===== config.mk =====
export PLATFORM = asap7
export DESIGN_NAME = sar_dac_sequencer
export DESIGN_NICKNAME = d
export VERILOG_FILES = /design/src/rtl/sar_dac_sequencer.sv
export SDC_FILE = /design/constraint.sdc
export NUM_CORES = 1
export LEC_CHECK = 0
export BUFFER_PORTS_ARGS = -buffer_cell BUFx2_ASAP7_75t_R
export CAP_MARGIN = 25
export CORE_MARGIN = 1.2
export CORE_UTILIZATION = 56
export CORNER = TC
export CTS_CLUSTER_SIZE = 40
export DETAILED_ROUTE_END_ITERATION = 8
export PLACE_DENSITY = 0.85
export SLEW_MARGIN = 40
export SYNTH_ARGS = -nofsm -noshare
export SYNTH_HDL_FRONTEND = slang
export SYNTH_SLANG_ARGS = --single-unit

===== constraint.sdc =====
# times in ps, capacitances in fF
create_clock -name clk -period 590 [get_ports clk]
set_clock_uncertainty 10 [all_clocks]
set_input_delay 59 -clock clk [delete_from_list [all_inputs] [get_ports clk]]
set_output_delay 59 -clock clk [all_outputs]
set_load 2 [all_outputs]

===== src/rtl/sar_dac_sequencer.sv =====
// sar_dac_sequencer
//   Successive-approximation sequencer. Holds the sample strobe for T_SAMP
//   cycles, then binary-searches the DAC code one bit at a time (MSB first),
//   giving the DAC SETTLE cycles per trial before the comparator is used.
//
// Ports
//   clk       : system clock, all logic on the rising edge
//   rst       : synchronous active-high reset
//   start     : conversion request, only looked at in IDLE
//   abort     : cancel a conversion in progress (wins over start in IDLE)
//   vref_sel  : reference select, latched when start is accepted
//   comp      : comparator, 1 = DAC output above input
//   dac_code  : trial code driven to the DAC
//   vref_out  : latched reference select driven to the DAC
//   sample    : track/hold strobe, high during SAMPLE
//   busy      : high in every state except IDLE
//   done      : one-cycle pulse in the cycle result is updated
//   result    : last completed conversion
//   state_dbg : current FSM state (IDLE=0, SAMPLE=1, SETTLE=2, DECIDE=3, DONE=4)
//
// Handshake: start is a level request; it is accepted on the first rising
// edge that sees start=1, abort=0 while the block is in IDLE. Requests made
// while busy are dropped, not queued.
module sar_dac_sequencer #(
    parameter int N      = 8,
    parameter int T_SAMP = 2,
    parameter int SETTLE = 3,
    parameter int VREF_W = 4
) (
    input  logic              clk,
    input  logic              rst,
    input  logic              start,
    input  logic              abort,
    input  logic [VREF_W-1:0] vref_sel,
    input  logic              comp,
    output logic [N-1:0]      dac_code,
    output logic [VREF_W-1:0] vref_out,
    output logic              sample,
    output logic              busy,
    output logic              done,
    output logic [N-1:0]      result,
    output logic [2:0]        state_dbg
);

    localparam logic [2:0] S_IDLE   = 3'd0;
    localparam logic [2:0] S_SAMPLE = 3'd1;
    localparam logic [2:0] S_SETTLE = 3'd2;
    localparam logic [2:0] S_DECIDE = 3'd3;
    localparam logic [2:0] S_DONE   = 3'd4;

    localparam int CNT_MAX = (T_SAMP > SETTLE) ? T_SAMP : SETTLE;
    localparam int CNT_W   = $clog2(CNT_MAX + 1);
    localparam int IDX_W   = $clog2(N);

    localparam logic [CNT_W-1:0] SAMP_LOAD   = CNT_W'(T_SAMP - 1);
    localparam logic [CNT_W-1:0] SETTLE_LOAD = CNT_W'(SETTLE - 1);
    localparam logic [IDX_W-1:0] IDX_TOP     = IDX_W'(N - 1);

    logic [2:0]       state;
    logic [CNT_W-1:0] cnt;
    logic [IDX_W-1:0] idx;
    logic [N-1:0]     decide_code;

    assign state_dbg = state;

    // Code after the current decision: drop the trial bit if the DAC was
    // above the input, and raise the next lower bit as the new trial.
    always_comb begin
        decide_code = dac_code;
        if (comp) begin
            decide_code[idx] = 1'b0;
        end
        if (idx != '0) begin
            decide_code[idx - 1'b1] = 1'b1;
        end
    end

    always_ff @(posedge clk) begin
        if (rst) begin
            state    <= S_IDLE;
            cnt      <= '0;
            idx      <= '0;
            dac_code <= '0;
            vref_out <= '0;
            result   <= '0;
            sample   <= 1'b0;
            busy     <= 1'b0;
            done     <= 1'b0;
        end else begin
            done <= 1'b0;
            // DONE is excluded: its result is already committed, so it
            // finishes normally even if abort arrives in that cycle.
            if (abort && (state == S_SAMPLE || state == S_SETTLE || state == S_DECIDE)) begin
                state    <= S_IDLE;
                sample   <= 1'b0;
                busy     <= 1'b0;
                dac_code <= '0;
            end else begin
                case (state)
                    S_IDLE: begin
                        if (start && !abort) begin
                            state    <= S_SAMPLE;
                            vref_out <= vref_sel;
                            dac_code <= '0;
                            idx      <= IDX_TOP;
                            cnt      <= SAMP_LOAD;
                            sample   <= 1'b1;
                            busy     <= 1'b1;
                        end
                    end
                    S_SAMPLE: begin
                        if (cnt == '0) begin
                            state    <= S_SETTLE;
                            sample   <= 1'b0;
                            dac_code <= {1'b1, {(N-1){1'b0}}};
                            cnt      <= SETTLE_LOAD;
                        end else begin
                            cnt <= cnt - 1'b1;
                        end
                    end
                    S_SETTLE: begin
                        if (cnt == '0) begin
                            state <= S_DECIDE;
                        end else begin
                            cnt <= cnt - 1'b1;
                        end
                    end
                    S_DECIDE: begin
                        dac_code <= decide_code;
                        if (idx == '0) begin
                            state  <= S_DONE;
                            done   <= 1'b1;
                            result <= decide_code;
                        end else begin
                            state <= S_SETTLE;
                            idx   <= idx - 1'b1;
                            cnt   <= SETTLE_LOAD;
                        end
                    end
                    S_DONE: begin
                        state <= S_IDLE;
                        busy  <= 1'b0;
                    end
                    default: begin
                        state  <= S_IDLE;
                        sample <= 1'b0;
                        busy   <= 1'b0;
                    end
                endcase
            end
        end
    end

endmodule


===== asap7_excerpts/config.mk =====
# Excerpt of asap7/config.mk
# The design's config.mk overrides what is set with ?=.
export DONT_USE_CELLS          = *x1p*_ASAP7* *xp*_ASAP7*
export DONT_USE_CELLS          += SDF* ICG*
export IO_PLACER_H             ?= M4
export IO_PLACER_V             ?= M5
export MIN_ROUTING_LAYER       ?= M2
export MIN_CLK_ROUTING_LAYER   ?= M4
export MAX_ROUTING_LAYER       ?= M7

===== asap7_excerpts/tech.lef =====
# Excerpt of asap7/lef/asap7_tech_1x_201209.lef
LAYER M1
  TYPE ROUTING ;
  DIRECTION VERTICAL ;
  PITCH 0.036 ;
  WIDTH 0.018 ;
END M1
LAYER M2
  TYPE ROUTING ;
  DIRECTION HORIZONTAL ;
  WIDTH 0.018 ;
  PITCH 0.045 0.036 ;
END M2
LAYER M3
  TYPE ROUTING ;
  DIRECTION VERTICAL ;
  PITCH 0.036 ;
  WIDTH 0.018 ;
END M3
LAYER M4
  TYPE ROUTING ;
  DIRECTION HORIZONTAL ;
  PITCH 0.048 ;
  WIDTH 0.024 ;
END M4
LAYER M5
  TYPE ROUTING ;
  DIRECTION VERTICAL ;
  PITCH 0.048 ;
  WIDTH 0.024 ;
END M5
LAYER M6
  TYPE ROUTING ;
  DIRECTION HORIZONTAL ;
  PITCH 0.064 ;
  WIDTH 0.032 ;
END M6
LAYER M7
  TYPE ROUTING ;
  DIRECTION VERTICAL ;
  PITCH 0.064 ;
  WIDTH 0.032 ;
  TYPE ROUTING ;
  DIRECTION VERTICAL ;
END M7
# Excerpt of asap7/lef/asap7sc7p5t_28_R_1x_220121a.lef
SITE asap7sc7p5t
  CLASS CORE ;
  SIZE 0.054 BY 0.270 ;
END asap7sc7p5t

===== asap7_excerpts/setRC.tcl =====
# Excerpt of asap7/setRC.tcl
# kohm/um and fF/um, for estimates until the routed wires are extracted.
set_layer_rc -layer M2 -resistance 4.62311E-02 -capacitance 1.84542E-01
set_layer_rc -layer M3 -resistance 3.63251E-02 -capacitance 1.53955E-01
set_layer_rc -layer M4 -resistance 2.03083E-02 -capacitance 1.89434E-01
set_layer_rc -layer M5 -resistance 1.93005E-02 -capacitance 1.71593E-01
set_layer_rc -layer M6 -resistance 1.18619E-02 -capacitance 1.76146E-01
set_layer_rc -layer M7 -resistance 1.25311E-02 -capacitance 1.47030E-01
set_wire_rc -signal -resistance 3.23151E-02 -capacitance 1.73323E-01
set_wire_rc -clock -resistance 5.13971E-02 -capacitance 1.44549E-01

===== asap7_excerpts/cells.lib =====
/* Excerpt of the cell library that the flow read, with its values unchanged. It holds, for a
   selection of cell families, the type with the most total area after synthesis of run 1. Some
   cells of the worst setup path after synthesis of run 1 are included. Some of that path's arcs
   have their delay table, with only the index points near the path's slews and loads. Further
   tables are examples, with their first few index points only. Units and nominal conditions, the
   same in each file, are given once. Everything else is left out. */
/* asap7/lib/NLDM/asap7sc7p5t_INVBUF_RVT_TT_nldm_220122.lib.gz */
library (asap7sc7p5t_INVBUF_RVT_TT_nldm_211120) {
  delay_model : table_lookup;
  capacitive_load_unit (1,ff);
  leakage_power_unit : "1pW";
  time_unit : "1ps";
  voltage_unit : "1V";
  input_threshold_pct_fall : 50;
  input_threshold_pct_rise : 50;
  nom_temperature : 25;
  nom_voltage : 0.7;
  output_threshold_pct_fall : 50;
  output_threshold_pct_rise : 50;
  slew_lower_threshold_pct_fall : 10;
  slew_lower_threshold_pct_rise : 10;
  slew_upper_threshold_pct_fall : 90;
  slew_upper_threshold_pct_rise : 90;
  operating_conditions (PVT_0P7V_25C) {
    process : 1;
    temperature : 25;
    voltage : 0.7;
  }
  lu_table_template (delay_template_7x7_x1) {
    variable_1 : input_net_transition;
    variable_2 : total_output_net_capacitance;
  }
  cell (BUFx6f_ASAP7_75t_R) {
    area : 0.1458;
    leakage_power () {
      value : 409.272;
    }
    pin (Y) {
      direction : output;
      function : "A";
      timing () {
        related_pin : "A";
        timing_sense : positive_unate;
        timing_type : combinational;
        cell_fall (delay_template_7x7_x1) {
          index_1 ("20, 40");
          index_2 ("5.76, 11.52, 23.04");
          values ( \
            "23.4789, 27.2467, 33.9522", \
            "29.6023, 33.501, 40.2615" \
          );
        }
      }
    }
    pin (A) {
      direction : input;
      capacitance : 1.20287;
    }
  }
  cell (INVx1_ASAP7_75t_R) {
    area : 0.04374;
    leakage_power () {
      value : 51.1588;
    }
    pin (Y) {
      direction : output;
      function : "!A";
    }
    pin (A) {
      direction : input;
      capacitance : 0.619928;
    }
  }
}
/* asap7/lib/NLDM/asap7sc7p5t_OA_RVT_TT_nldm_211120.lib.gz */
library (asap7sc7p5t_OA_RVT_TT_nldm_211120) {
  cell (OA211x2_ASAP7_75t_R) {
    area : 0.11664;
    leakage_power () {
      value : 158.446;
    }
    pin (Y) {
      direction : output;
      function : "(A1 * B * C) + (A2 * B * C)";
    }
    pin (A1) {
      direction : input;
      capacitance : 0.488092;
    }
    pin (A2) {
      direction : input;
      capacitance : 0.516908;
    }
    pin (B) {
      direction : input;
      capacitance : 0.393812;
    }
    pin (C) {
      direction : input;
      capacitance : 0.404454;
    }
  }
}
/* asap7/lib/NLDM/asap7sc7p5t_SEQ_RVT_TT_nldm_220123.lib */
library (asap7sc7p5t_SEQ_RVT_TT_nldm_220123) {
  lu_table_template (delay_template_7x7) {
    variable_1 : input_net_transition;
    variable_2 : total_output_net_capacitance;
  }
  power_lut_template (passive_power_template_7x1) {
    variable_1 : input_transition_time;
  }
  cell (DFFHQNx1_ASAP7_75t_R) {
    area : 0.2916;
    leakage_power () {
      value : 229.737;
    }
    pin (QN) {
      direction : output;
      function : "IQN";
      timing () {
        related_pin : "CLK";
        timing_sense : non_unate;
        timing_type : rising_edge;
        cell_fall (delay_template_7x7) {
          index_1 ("5, 10, 20");
          index_2 ("1.44, 2.88, 5.76");
          values ( \
            "50.6291, 58.9449, 71.3712", \
            "52.3665, 60.6831, 73.1098", \
            "55.6394, 63.9543, 76.3841" \
          );
        }
      }
    }
    pin (CLK) {
      direction : input;
      capacitance : 0.474736;
      internal_power () {
        when : "(!D * !QN)";
        fall_power (passive_power_template_7x1) {
          index_1 ("5, 10, 20");
          values ( \
            "0.573837, 0.570405, 0.564506" \
          );
        }
      }
    }
    pin (D) {
      direction : input;
      capacitance : 0.558822;
    }
    ff (IQN,IQNN) {
      clocked_on : "CLK";
      next_state : "!D";
    }
  }
}
/* asap7/lib/NLDM/asap7sc7p5t_SIMPLE_RVT_TT_nldm_211120.lib.gz */
library (asap7sc7p5t_SIMPLE_RVT_TT_nldm_211120) {
  lu_table_template (delay_template_7x7_x1) {
    variable_1 : input_net_transition;
    variable_2 : total_output_net_capacitance;
  }
  cell (AND3x1_ASAP7_75t_R) {
    area : 0.08748;
    leakage_power () {
      value : 100.76;
    }
    pin (Y) {
      direction : output;
      function : "(A * B * C)";
    }
    pin (A) {
      direction : input;
      capacitance : 0.589755;
    }
    pin (B) {
      direction : input;
      capacitance : 0.553015;
    }
    pin (C) {
      direction : input;
      capacitance : 0.55229;
    }
  }
  cell (AND3x2_ASAP7_75t_R) {
    area : 0.10206;
    pin (Y) {
      direction : output;
      function : "(A * B * C)";
      timing () {
        related_pin : "B";
        timing_sense : positive_unate;
        timing_type : combinational;
        cell_rise (delay_template_7x7_x1) {
          index_1 ("10, 20");
          index_2 ("1.44, 2.88, 5.76");
          values ( \
            "29.0595, 33.2905, 40.3121", \
            "31.3807, 35.5937, 42.6091" \
          );
        }
      }
    }
    pin (A) {
      direction : input;
      capacitance : 0.590458;
    }
    pin (B) {
      direction : input;
      capacitance : 0.550805;
    }
    pin (C) {
      direction : input;
      capacitance : 0.584114;
    }
  }
  cell (NAND2x2_ASAP7_75t_R) {
    area : 0.1458;
    pin (Y) {
      direction : output;
      function : "(!A) + (!B)";
      timing () {
        related_pin : "B";
        timing_sense : negative_unate;
        timing_type : combinational;
        cell_rise (delay_template_7x7_x1) {
          index_1 ("5, 10, 20");
          index_2 ("1.44, 2.88");
          values ( \
            "8.55846, 11.6375", \
            "10.295, 13.3457", \
            "13.4508, 16.9193" \
          );
        }
      }
    }
    pin (A) {
      direction : input;
      capacitance : 1.92205;
    }
    pin (B) {
      direction : input;
      capacitance : 2.03952;
    }
  }
  cell (OR2x2_ASAP7_75t_R) {
    area : 0.08748;
    pin (Y) {
      direction : output;
      function : "(A) + (B)";
      timing () {
        related_pin : "B";
        timing_sense : positive_unate;
        timing_type : combinational;
        cell_fall (delay_template_7x7_x1) {
          index_1 ("10, 20, 40");
          index_2 ("1.44, 2.88");
          values ( \
            "24.0987, 27.5225", \
            "27.3217, 30.7461", \
            "33.2661, 36.7419" \
          );
        }
      }
    }
    pin (A) {
      direction : input;
      capacitance : 0.506717;
    }
    pin (B) {
      direction : input;
      capacitance : 0.520764;
    }
  }
}

* Use of the excerpt's cells after synthesis of run 1
** Instances and area
- DFFHQNx1 :: count 31, total area 9.040 um^2
- OA211x2 :: count 13, total area 1.516 um^2
- INVx1 :: count 34, total area 1.487 um^2
- AND3x1 :: count 12, total area 1.050 um^2
- BUFx6f :: count 7, total area 1.021 um^2
- OR2x2 :: count 8, total area 0.700 um^2
- AND3x2 :: count 2, total area 0.204 um^2
- NAND2x2 :: count 1, total area 0.146 um^2
- other types (24) :: count 84, total area 9.331 um^2
- all cells :: count 192, total area 24.494 um^2

* Slew, load and delay along the worst setup path after synthesis of run 1
No wires, ideal clock.
** Launch
- Kind :: flip-flop to flip-flop
- Clock arrival at the launching flip-flop :: 0.0 ps
** Arc by arc
- DFFHQNx1 :: arc CLK to QN, transitions rise to fall, input slew 0.0 ps, fanout 4, output load 2.57 fF, cell delay 55.4 ps
- OR2x2 :: arc B to Y, transitions fall to fall, input slew 32.8 ps, fanout 5, output load 2.68 fF, cell delay 34.1 ps
- OR4x2 :: arc D to Y, transitions fall to fall, input slew 15.8 ps, fanout 6, output load 5.43 fF, cell delay 58.9 ps
- BUFx6f :: arc A to Y, transitions fall to fall, input slew 31.5 ps, fanout 10, output load 8.97 fF, cell delay 29.1 ps
- NAND2x2 :: arc B to Y, transitions fall to rise, input slew 15.4 ps, fanout 1, output load 0.55 fF, cell delay 10.0 ps
- AND3x2 :: arc B to Y, transitions rise to rise, input slew 15.5 ps, fanout 1, output load 0.56 fF, cell delay 27.7 ps
** At the end point
- Data arrival time :: 215.3 ps
- Required time :: 559.9 ps
- Setup slack :: 344.6 ps

==> results of run 1 <==
==> power by group through the flow <==
stage / clock, mW / combinational, mW / sequential (mW)
4_1_cts: 0.0418 / 0.0363 / 0.0746
6_report: 0.0415 / 0.0362 / 0.0746
5_1_grt: 0.0434 / 0.0383 / 0.0751
2_1_floorplan: 0 / 0.0370 / 0.0727
3_5_place_dp: 0 / 0.0361 / 0.0774
3_3_place_gp: 0 / 0.0359 / 0.0773
==> state kept, by name (all words and copies together), names as in the netlist <==
register,flops
done,1
busy,1
dac_code,8
idx,3
cnt,2
state_dbg,3
result,8
vref_out,4
sample,1
==> kinds of logic after synthesis <==
logic type / Yosys count / synth area share (%)
AND/OR/NAND/NOR: 58 / 23.0
AO/OA/AOI/OAI: 57 / 28.0
buffers and inverters: 45 / 11.5
flip-flops: 31 / 36.9
XOR/XNOR: 1 / 0.655
==> worst max-delay path by stage <==
| stage | end | from | cells past startpoint | slack, ps |
|---|---|---|---|---|
| floorplan | result[7]$_SDFFE_PP0P_ | state_dbg[1]$_SDFFE_PP0P_ | 5 | 345 |
| global placement | dac_code[2]$_SDFFE_PP0P_ | rst | 5 | 289 |
| detailed placement | dac_code[7]$_SDFFE_PP0P_ | rst | 5 | 284 |
| CTS | result[6]$_SDFFE_PP0P_ | state_dbg[1]$_SDFFE_PP0P_ | 4 | 296 |
| global route | result[0]$_SDFFE_PP0P_ | state_dbg[1]$_SDFFE_PP0P_ | 4 | 285 |
| finish | result[6]$_SDFFE_PP0P_ | state_dbg[1]$_SDFFE_PP0P_ | 4 | 293 |
==> worst max-delay path, cell delays in order, from the launching register on <==
cell	delay, ps
DFFHQNx1	96
OR2x2	47
OR4x2	78
NAND2x1	22
OA211x2	29
==> metrics by stage <==
step                setup WS [ps]  utilization, %
floorplan                     345               -
global placement              289            66.7
detailed placement            284            66.7
CTS                           296            68.6
global route                  285            68.6
finish                        293            68.6
==> routing by layer <==
layer | routed length (µm) | GRT usage, % | share of wire [%]
M7 | 0 | 0 | 0
M6 | 0 | 0 | 0
M5 | 22 | 2.91 | 4.9
M4 | 52 | 2.85 | 12
M3 | 211 | 13.8 | 47
M2 | 165 | 15.5 | 37
==> cells in the mapped netlist, types with 2 or more instances <==
| cell | n | area, µm² |
|---|---|---|
| OR5x1 | 3 | 0.350 |
| DFFHQNx1 | 31 | 9.04 |
| AO32x1 | 8 | 0.933 |
| BUFx2 | 3 | 0.219 |
| OR3x1 | 7 | 0.612 |
| OR2x2 | 8 | 0.700 |
| OA211x2 | 13 | 1.52 |
| AND4x1 | 2 | 0.204 |
| BUFx6f | 7 | 1.02 |
| AO21x1 | 11 | 0.962 |
| NOR2x1 | 3 | 0.262 |
| AND2x2 | 5 | 0.437 |
| NAND2x1 | 9 | 0.787 |
| AO31x2 | 2 | 0.467 |
| OA21x2 | 13 | 1.33 |
| AND3x1 | 12 | 1.05 |
| AND3x2 | 2 | 0.204 |
| AOI211x1 | 4 | 0.700 |
| INVx1 | 34 | 1.49 |
| OR4x1 | 2 | 0.204 |
| OAI21x1 | 2 | 0.233 |
==> cell type report <==
class                   count  area share [%]
clock buffers               7            2.46
clock inverters             1           0.262
inverters                  35            5.66
multi-input cells         116            45.4
flip-flops and latches     31            32.5
well taps                  46            4.82
repair buffers             34            8.91
==> metrics.yaml, run 1 <==
cts:
  cts_made_buffers: 5
  post-cts-setup-buffers: 0
  count_of_hold_fix_buffers_inserted_at_cts: 0
  worstSkewPairLatency_ps: 50
  clock_sinks: 31
  cts_root_buf: "BUFx2"
  ctsResizeCount: 0
  worst_setup_hold_path_clk_slew_ps: 31
  ctsHtreeMaxLevel: 2
  cts_tree: "built"
  longest_clk_path_bufs: 2
route:
  ant_nets: 0
  drt-pass1-iter-count: 2
  number_of_remaining_drc_errors: 0
  wl_per_cell_um: 1.67
  routed_wl_um: 452
  drt_iter0_markers: 47
  vias: 1815
  detail_route.vias_per_cell: 6.72
global_route:
  grt_first_pass_wirelength_um: 742
  grt_start_max_net_pins: 19
  grt_use_total_pct: 7.15
  gr-total-overflow: 0
  first_global_vias: 1701
hold_path:
  worst_hold_path_type: "input port to flip-flop"
  whs_endpoint: "state_dbg[2]$_SDFFE_PP0P_"
  min_delay_path_depth: 2
  hold_path.startpoint: "rst"
worst_setup_path:
  type_of_element_capturing_the_critical_path: "flip-flop"
  critical_path.startpoint_type: "flip-flop"
  critical_path_data_required_time_ps: 620
  critical_path_class: "flip-flop to flip-flop"
  critPathMaxFanout: 15
  timing.rr.start: "state_dbg[1]$_SDFFE_PP0P_"
  r2r-end: "result[6]$_SDFFE_PP0P_"
  register_to_register_path_depth: 4
  cp_data_arrival_time_ps: 327
  r2r_setup_slack_ps: 293
power:
  sequentialPowerShare_pct: 49.0
  power.share.combinational_pct: 23.8
  clock_power_share_pct: 27.2
  fin_total_pwr_mw: 0.152
  vdd_ir_drop_max_mv: 1.80
  leakagePower_nw: 25.7
  power.switching_fraction_pct: 31.0
  internal_power_mw: 0.105
  power_density_nw_per_um2: 5470
  total_switching_power_mw: 0.0472
timing:
  report.final.slew_viol_count: 0
  transition_time_of_the_tightest_slew_check_pin_ps: 113
  hold_viol_final: 0
  final_period_minus_worst_setup_slack_ps: 297
  max_freq_mhz: 3370
  finalSetupViolCount: 0
  finalSetupTns_ps: 0
  grt_setup_unrepaired: "no"
  min_period_over_period_pct: 50.4
  holdWs_ps: 16.8
  max_slew_margin_pct: 64.6
finish:
  fill_cells: 229
  layout-area-overhead-vs-synth_pct: 13.6
  layout_common_cells: "BUFx2, INVx1, DFFHQNx1"
  antennaDiodeCount: 0
  fin_cells: 270
  multi_input_area_um2: 12.6
  layout.cells.most_common: "BUFx2"
  num-nets-final: 232
  final-seq-area_um2: 9.04
  layout-drive-gt1-share_pct: 42.0
  final_area_um2: 27.8
synth:
  synth_register_bits: 31
  synth.cell_area_um2: 24.5
  synthesis.yosys.warnings: 1
  synth_cell_types: 32
  syn-instance-count: 192
  yosys_most_used_dff: "DFFHQNx1"
  synth-async-reset-ratio_pct: 0
  syn_nets: 201
  avgSynthCellArea_um2: 0.128
  synth-seq-area-share_pct: 36.9
placement:
  port_buffers: 34
  dpl-instance-area_um2: 27.1
  numPlacedInstances: 262
  gp_congestion: 0.508
  place.detailed.hpwl_um: 329
job:
  cap_violations: 0
floorplanning:
  top_level_ports: 35
  initial_core_util_pct: 60.4
  num_rows: 23
  die_width_um: 9.01
  fp.dieArea_um2: 81.2
  placeableCoreArea_um2: 40.6
  die_y_um: 9.01
run_status:
  status: "finished, final reports clean"
Note: power is estimated with default switching activity, not from simulation.
==> inputs of run 2 (changes only) <==
--- a/config.mk
+++ b/config.mk
@@ -5,14 +5,15 @@
 export SDC_FILE = /design/constraint.sdc
 export NUM_CORES = 1
 export LEC_CHECK = 0
+export ABC_AREA = 1
 export BUFFER_PORTS_ARGS = -buffer_cell BUFx2_ASAP7_75t_R
 export CAP_MARGIN = 25
 export CORE_MARGIN = 1.2
-export CORE_UTILIZATION = 56
+export CORE_UTILIZATION = 51
 export CORNER = TC
 export CTS_CLUSTER_SIZE = 40
 export DETAILED_ROUTE_END_ITERATION = 8
-export PLACE_DENSITY = 0.85
+export PLACE_DENSITY = 0.81
 export SLEW_MARGIN = 40
 export SYNTH_ARGS = -nofsm -noshare
 export SYNTH_HDL_FRONTEND = slang
==> constraint.sdc (replaced) <==
# times in ps, capacitances in fF
create_clock -name clk -period 260 [get_ports clk]
set_clock_uncertainty 10 [all_clocks]
set_input_delay 26 -clock clk [delete_from_list [all_inputs] [get_ports clk]]
set_output_delay 26 -clock clk [all_outputs]
set_load 2 [all_outputs]
==> metrics.yaml, run 2 <==
synth:
  syn_nets: 225  # +12%
  synth.cell_area_um2: 27.0  # +10%
  yosys_most_used_dff: "DFFHQNx1"
  synth_top_area_share_pct: 33.5  # -3.4 points
  avgSynthCellArea_um2: 0.125  # -2.1%
  synthMostInstantiatedCell: "INVx1"
  largest_area_contributor_in_the_synthesized_netlist: "DFFHQNx1"
  post_synth_main_area_contributors: "DFFHQNx1, OAI21x1, AOI21x1"
  synth_top_cells_by_count: "INVx1, DFFHQNx1, NAND2x1, OAI21x1, AOI21x1"
  synth_cell_types: 27  # -16%
  synthesis.yosys.warnings: 1  # unchanged
  synth-seq-area-share_pct: 33.5  # -3.4 points
  synth_register_bits: 31  # unchanged
  synth-async-reset-ratio_pct: 0  # unchanged
  syn-instance-count: 216  # +13%
global_route:
  grt_use_total_pct: 6.73  # -0.42 points
  gr-total-overflow: 0  # unchanged
  grt_start_max_net_pins: 17  # -2
  first_global_vias: 1734  # +1.9%
  grt_first_pass_wirelength_um: 784  # +5.7%
finish:
  layout-drive-gt1-share_pct: 37.9  # -4.1 points
  largest_registers: "dac_code x8, result x8, vref_out x4"
  layout-area-overhead-vs-synth_pct: 20.3
  multi_input_area_um2: 14.1  # +11%
  antennaDiodeCount: 0  # unchanged
  final_core_utilization_pct: 64.4  # -4.2 points
  layout_common_cells: "BUFx2, INVx1, DFFHQNx1"
  layout.cells.most_common: "BUFx2"
  num-nets-final: 280  # +21%
  final_area_um2: 32.5  # +17%
  final-seq-area_um2: 9.05  # +0.16%
  fill_cells: 272  # +19%
cts:
  longest_clk_path_bufs: 2  # unchanged
  worst_setup_hold_path_clk_slew_ps: 29  # -2 ps
  worstSkewPairLatency_ps: 50  # about the same
  ctsHtreeMaxLevel: 2  # unchanged
  clock_sinks: 31  # unchanged
  cts_root_buf: "BUFx2"
  cts_made_buffers: 5  # unchanged
  cts_tree: "built"
route:
  route.top_layer_used: "M5"
  wirelength_m2_um: 192  # +16%
  number_of_remaining_drc_errors: 0  # unchanged
  wl_per_cell_um: 1.49  # -11%
  drt-pass1-iter-count: 2  # unchanged
  detail_route.vias_per_cell: 5.74  # -15%
  ant_nets: 0  # unchanged
  drt_iter0_markers: 26  # -45%
  routed_wl_um: 482  # +6.6%
  detailroute.wirelength.m4_um: 49  # -5.8%
  vias: 1861  # +2.5%
  routed-wl-m3_um: 217  # +2.8%
power:
  internal_power_mw: 0.279  # +170%
  sequentialPowerShare_pct: 38.3  # -11 points
  power.switching_fraction_pct: 38.3  # +7.3 points
  power.share.combinational_pct: 41.7  # +18 points
  vdd_ir_drop_max_mv: 3.25  # +81%
  total_switching_power_mw: 0.173  # +270%
  clock_power_share_pct: 20.0  # -7.2 points
  leakagePower_nw: 31.4  # +22%
  power_density_nw_per_um2: 13900  # +150%
timing:
  transition_time_of_the_tightest_slew_check_pin_ps: 78.5  # -34.9 ps
  min_period_over_period_pct: 97.0  # +47 points
  report.final.slew_viol_count: 0  # unchanged
  final_period_minus_worst_setup_slack_ps: 252  # -45.0 ps
  max_freq_mhz: 3970  # +18%
  finalSetupViolCount: 0  # unchanged
  hold_viol_final: 0  # unchanged
  final.setup.worst_slack_ps: 7.90  # -285 ps
  finalSetupTns_ps: 0  # unchanged
  grt_setup_unrepaired: "no"
  max_slew_margin_pct: 75.5  # +11 points
worst_setup_path:
  critical_path_class: "flip-flop to flip-flop"
  critical_path.startpoint_type: "flip-flop"
  type_of_element_capturing_the_critical_path: "flip-flop"
  cp_data_arrival_time_ps: 281  # -46 ps
  r2r_setup_slack_ps: 8  # -285 ps
  critical_path_data_required_time_ps: 289  # -331 ps
  critPathMaxFanout: 5  # -10
placement:
  port_buffers: 34  # unchanged
  dpl-instance-area_um2: 30.6  # +13%
  detailedPlace.worstSlack_ps: 3.37  # -281 ps
  place.detailed.hpwl_um: 366  # +11%
  gp_congestion: 0.505  # -0.69%
floorplanning:
  placeableCoreArea_um2: 50.4  # +24%
  fp.dieArea_um2: 93.5  # +15%
  num_rows: 26  # +13%
  die_width_um: 9.67  # +7.3%
  top_level_ports: 35  # unchanged
  initial_core_util_pct: 53.5  # -6.9 points
  die_y_um: 9.67  # +7.3%
run_status:
  status: "finished, final reports clean"
job:
  cap_violations: 0  # unchanged
hold_path:
  worst_hold_path_type: "input port to flip-flop"
## run 2: kinds of logic (layout without fill, tap and decap cells)
logic type | after synthesis | after routing | synth area share, %
AOI/OAI and AO/OA | 73 | 73 | 31.0
buffers and inverters | 55 | 111 | 14.4
and+or+nand+nor | 55 | 55 | 19.9
DFF | 31 | 31 | 33.5
xor gates and xnor gates | 2 | 2 | 1.19
## run 2: repair_timing
action,CTS,global route
endpoints found under the hold margin,5,0
endpoints found under the setup margin,0,21
hold buffers,5,0
setup buffers,0,7
resized for setup,0,3
## run 2: worst max-delay path: stages, from the launching register on
cell and delay, ps:
DFFHQNx2 80, BUFx3 31, NAND2x1 18, NOR2x1 22
AOI21x1 19, NAND3x1 20, AND2x2 28, NOR2x1 10
## run 2: layout make-up
type,count,share of cell area [%]
Timing Repair Buffer,58,14.6
Sequential cell,31,27.9
Multi-Input combinational cell,130,43.3
Clock buffer,8,2.20
Tap cell,52,4.67
Timing Repair inverter,1,0.180
Inverter,44,7.14
## run 2: metal layers
| metal | up-vias | track usage, % |
|---|---|---|
| M6 | 0 | 0 |
| M4 | 19 | 2.55 |
| M2 | 965 | 15.5 |
| M5 | 0 | 2.70 |
| M3 | 89 | 12.1 |
| M1 | 788 | - |
| M7 | - | 0 |
## run 2: power groups by stage
| stage | clock network (mW) | registers [mW] | logic, mW |
|---|---|---|---|
| 2_1_floorplan | 0 | 0.176 | 0.162 |
| 3_3_place_gp | 0 | 0.179 | 0.180 |
| 3_5_place_dp | 0 | 0.180 | 0.181 |
| 4_1_cts | 0.0917 | 0.173 | 0.183 |
| 5_1_grt | 0.0966 | 0.174 | 0.199 |
| 6_report | 0.0906 | 0.173 | 0.189 |
## run 2: final timing paths
path              depth (start not counted)                     end                      start
setup / recovery                          7     cnt[1]$_SDFFE_PP0P_  state_dbg[0]$_SDFFE_PP0P_
hold / removal                            3  result[7]$_SDFFE_PP0P_                        rst
setup reg to reg                          7     cnt[1]$_SDFFE_PP0P_  state_dbg[0]$_SDFFE_PP0P_
hold reg to reg                           1  result[2]$_SDFFE_PP0P_     result[2]$_SDFFE_PP0P_
## run 2: per-stage QoR
step	power (mW)	hold WS, ps	instances
CTS	0.448	7.01	316
global placement	0.360	43.6	303
finish	0.453	8.77	324
floorplan	0.338	35.4	216
detailed placement	0.361	43.3	303
global route	0.470	5.52	324
==> inputs of run 3 (changes only) <==
--- a/config.mk
+++ b/config.mk
@@ -14,6 +14,7 @@
 export CTS_CLUSTER_SIZE = 40
 export DETAILED_ROUTE_END_ITERATION = 8
 export PLACE_DENSITY = 0.81
+export SETUP_SLACK_MARGIN = 15.0
 export SLEW_MARGIN = 40
 export SYNTH_ARGS = -nofsm -noshare
 export SYNTH_HDL_FRONTEND = slang
==> metrics.yaml, run 3 (synthesis gave the netlist of run 2 again) <==
run_status:
  status: "finished, final reports clean"
route:
  vias: 1919  # +3.1%
  drt-pass1-iter-count: 2  # unchanged
  drt_iter0_markers: 7  # -73%
  routed_wl_um: 498  # +3.3%
  wl_per_cell_um: 1.49  # about the same
  number_of_remaining_drc_errors: 0  # unchanged
  detailroute.wirelength.m4_um: 43  # -12%
  routed-wl-m3_um: 231  # +6.5%
  ant_nets: 0  # unchanged
  detail_route.vias_per_cell: 5.73  # -0.27%
  route.top_layer_used: "M5"
  wirelength_m2_um: 201  # +4.7%
worst_setup_path:
  critical_path.cell_chain: "BUFx3, NOR2x2, NAND2x2, NOR2x2, NAND2x2, BUFx6f, AOI21x1, OA21x2"
  timing.critical_path.slowest_stage_cell: "DFFHQNx2"
  type_of_element_capturing_the_critical_path: "flip-flop"
  worst_path_dominant_cell_family: "flip-flops"
  critical_path_class: "flip-flop to flip-flop"
  crit_buf_inv: 2  # +1
  critical_path.startpoint_type: "flip-flop"
  critical_path_data_required_time_ps: 291  # +2 ps
  cp_data_arrival_time_ps: 281  # about the same
  critPathMaxStageDelay_ps: 74  # -6 ps
  critPathMaxFanout: 6  # +1
global_route:
  grt_start_max_net_pins: 12  # -5
  grt_use_total_pct: 6.71  # -0.017 points
  first_global_vias: 1763  # +1.7%
  gr-total-overflow: 0  # unchanged
  grt_first_pass_wirelength_um: 776  # -1.0%
power:
  vdd_ir_drop_max_mv: 3.60  # +11%
  power_density_nw_per_um2: 14800  # +5.9%
  leakagePower_nw: 34.6  # +10%
floorplanning:
  placeableCoreArea_um2: 50.4  # unchanged
  die_width_um: 9.67  # unchanged
  initial_core_util_pct: 53.5  # unchanged
  top_level_ports: 35  # unchanged
  die_y_um: 9.67  # unchanged
  fp.dieArea_um2: 93.5  # unchanged
  num_rows: 26  # unchanged
timing:
  final_period_minus_worst_setup_slack_ps: 250  # -2.25 ps
  holdWs_ps: 5.73  # -3.04 ps
  min_period_over_period_pct: 96.1  # -0.87 points
  grt_setup_unrepaired: "yes"
  finalSetupViolCount: 0  # unchanged
  max_slew_margin_pct: 72.6  # -2.8 points
  final.setup.worst_slack_ps: 10.2  # +2.25 ps
  finalSetupTns_ps: 0  # unchanged
  hold_viol_final: 0  # unchanged
  transition_time_of_the_tightest_slew_check_pin_ps: 87.6  # +9.09 ps
  report.final.slew_viol_count: 0  # unchanged
  max_freq_mhz: 4000  # +0.90%
finish:
  final_core_utilization_pct: 67.5  # +3.1 points
  layout-area-overhead-vs-synth_pct: 26.1
  fin_cells: 335  # +3.4%
  antennaDiodeCount: 0  # unchanged
  layout_common_cells: "BUFx2, INVx1, DFFHQNx1"
  num-nets-final: 291  # +3.9%
  multi_input_area_um2: 14.1  # +0.41%
  layout.cells.most_common: "BUFx2"
  fill_cells: 276  # +1.5%
  largest_registers: "dac_code x8, result x8, vref_out x4"
  final-seq-area_um2: 9.05  # unchanged
  layout-drive-gt1-share_pct: 41.0  # +3.1 points
cts:
  worstSkewPairLatency_ps: 51  # about the same
  longest_clk_path_bufs: 2  # unchanged
  cts_made_buffers: 5  # unchanged
  cts_root_buf: "BUFx2"
  ctsHtreeMaxLevel: 2  # unchanged
  clock_sinks: 31  # unchanged
  cts_tree: "built"
  worst_setup_hold_path_clk_slew_ps: 33  # +4 ps
placement:
  detailedPlace.worstSlack_ps: 4.27  # +0.899 ps
  numPlacedInstances: 304  # +0.33%
  place.detailed.hpwl_um: 365  # -0.22%
  gp_congestion: 0.497  # -1.5%
  port_buffers: 34  # unchanged
hold_path:
  worst_hold_path_type: "input port to flip-flop"
job:
  cap_violations: 0  # unchanged
-- run 3: cell count changes in the layout (fill, tap and decap cells not counted) --
cell / delta
INVx1: -1
INVx2: +1
NAND2x1: -1
NAND2x2: +1
BUFx6f: +3
BUFx3: +7
BUFx24: +1
-- run 3: final timing paths --
path / startpoint / endpoint / slack [ps] / cells past startpoint
setup / recovery: state_dbg[0]$_SDFFE_PP0P_ / result[4]$_SDFFE_PP0P_ / 10 / 8
hold / removal: rst / result[7]$_SDFFE_PP0P_ / 6 / 3
setup reg to reg: state_dbg[0]$_SDFFE_PP0P_ / result[4]$_SDFFE_PP0P_ / 10 / 8
hold reg to reg: result[2]$_SDFFE_PP0P_ / result[2]$_SDFFE_PP0P_ / 43 / 1
-- run 3: routing by layer --
layer / up-vias / global-route usage, %
M7: - / 0
M6: 0 / 0
M1: 810 / -
M5: 0 / 2.79
M2: 1003 / 14.8
M4: 23 / 2.64
M3: 83 / 12.5
-- run 3: cell type report --
type                    instances  area share, %
clock buffers                   8           3.17
inverters                      44           6.86
multi-input cells             130           41.5
flip-flops and latches         31           26.6
well taps                      52           4.46
repair buffers                 69           17.2
repair inverters                1          0.171
-- run 3: where the power goes --
part           internal [mW]  switching, mW  total [mW]
logic                 0.0833          0.118       0.201
clock network         0.0774         0.0513       0.129
registers              0.162         0.0107       0.173
total                  0.323          0.180       0.503
-- run 3: through the flow --
stage	power [mW]	instance area [µm²]
after floorplan	0.339	26.9
after global placement	0.363	30.8
after detailed placement	0.364	30.8
after CTS	0.498	33.1
after global routing	0.517	34.0
final	0.503	34.0
-- run 3: worst reg2reg max path, stage delays in order, from the launching register on --
cell,delay [ps]
DFFHQNx2,74
BUFx3,28
NOR2x2,16
NAND2x2,16
NOR2x2,17
NAND2x2,16
BUFx6f,24
AOI21x1,14
OA21x2,24
-- run 3: timing repair --
item / CTS / global route
pin swaps: 5 / 9
hold endpoints to repair: 5 / 0
setup endpoints to repair: 21 / 27
hold buffers: 5 / 0
resized for setup: 3 / 3
setup buffers: 8 / 8
gates cloned: 1 / 1
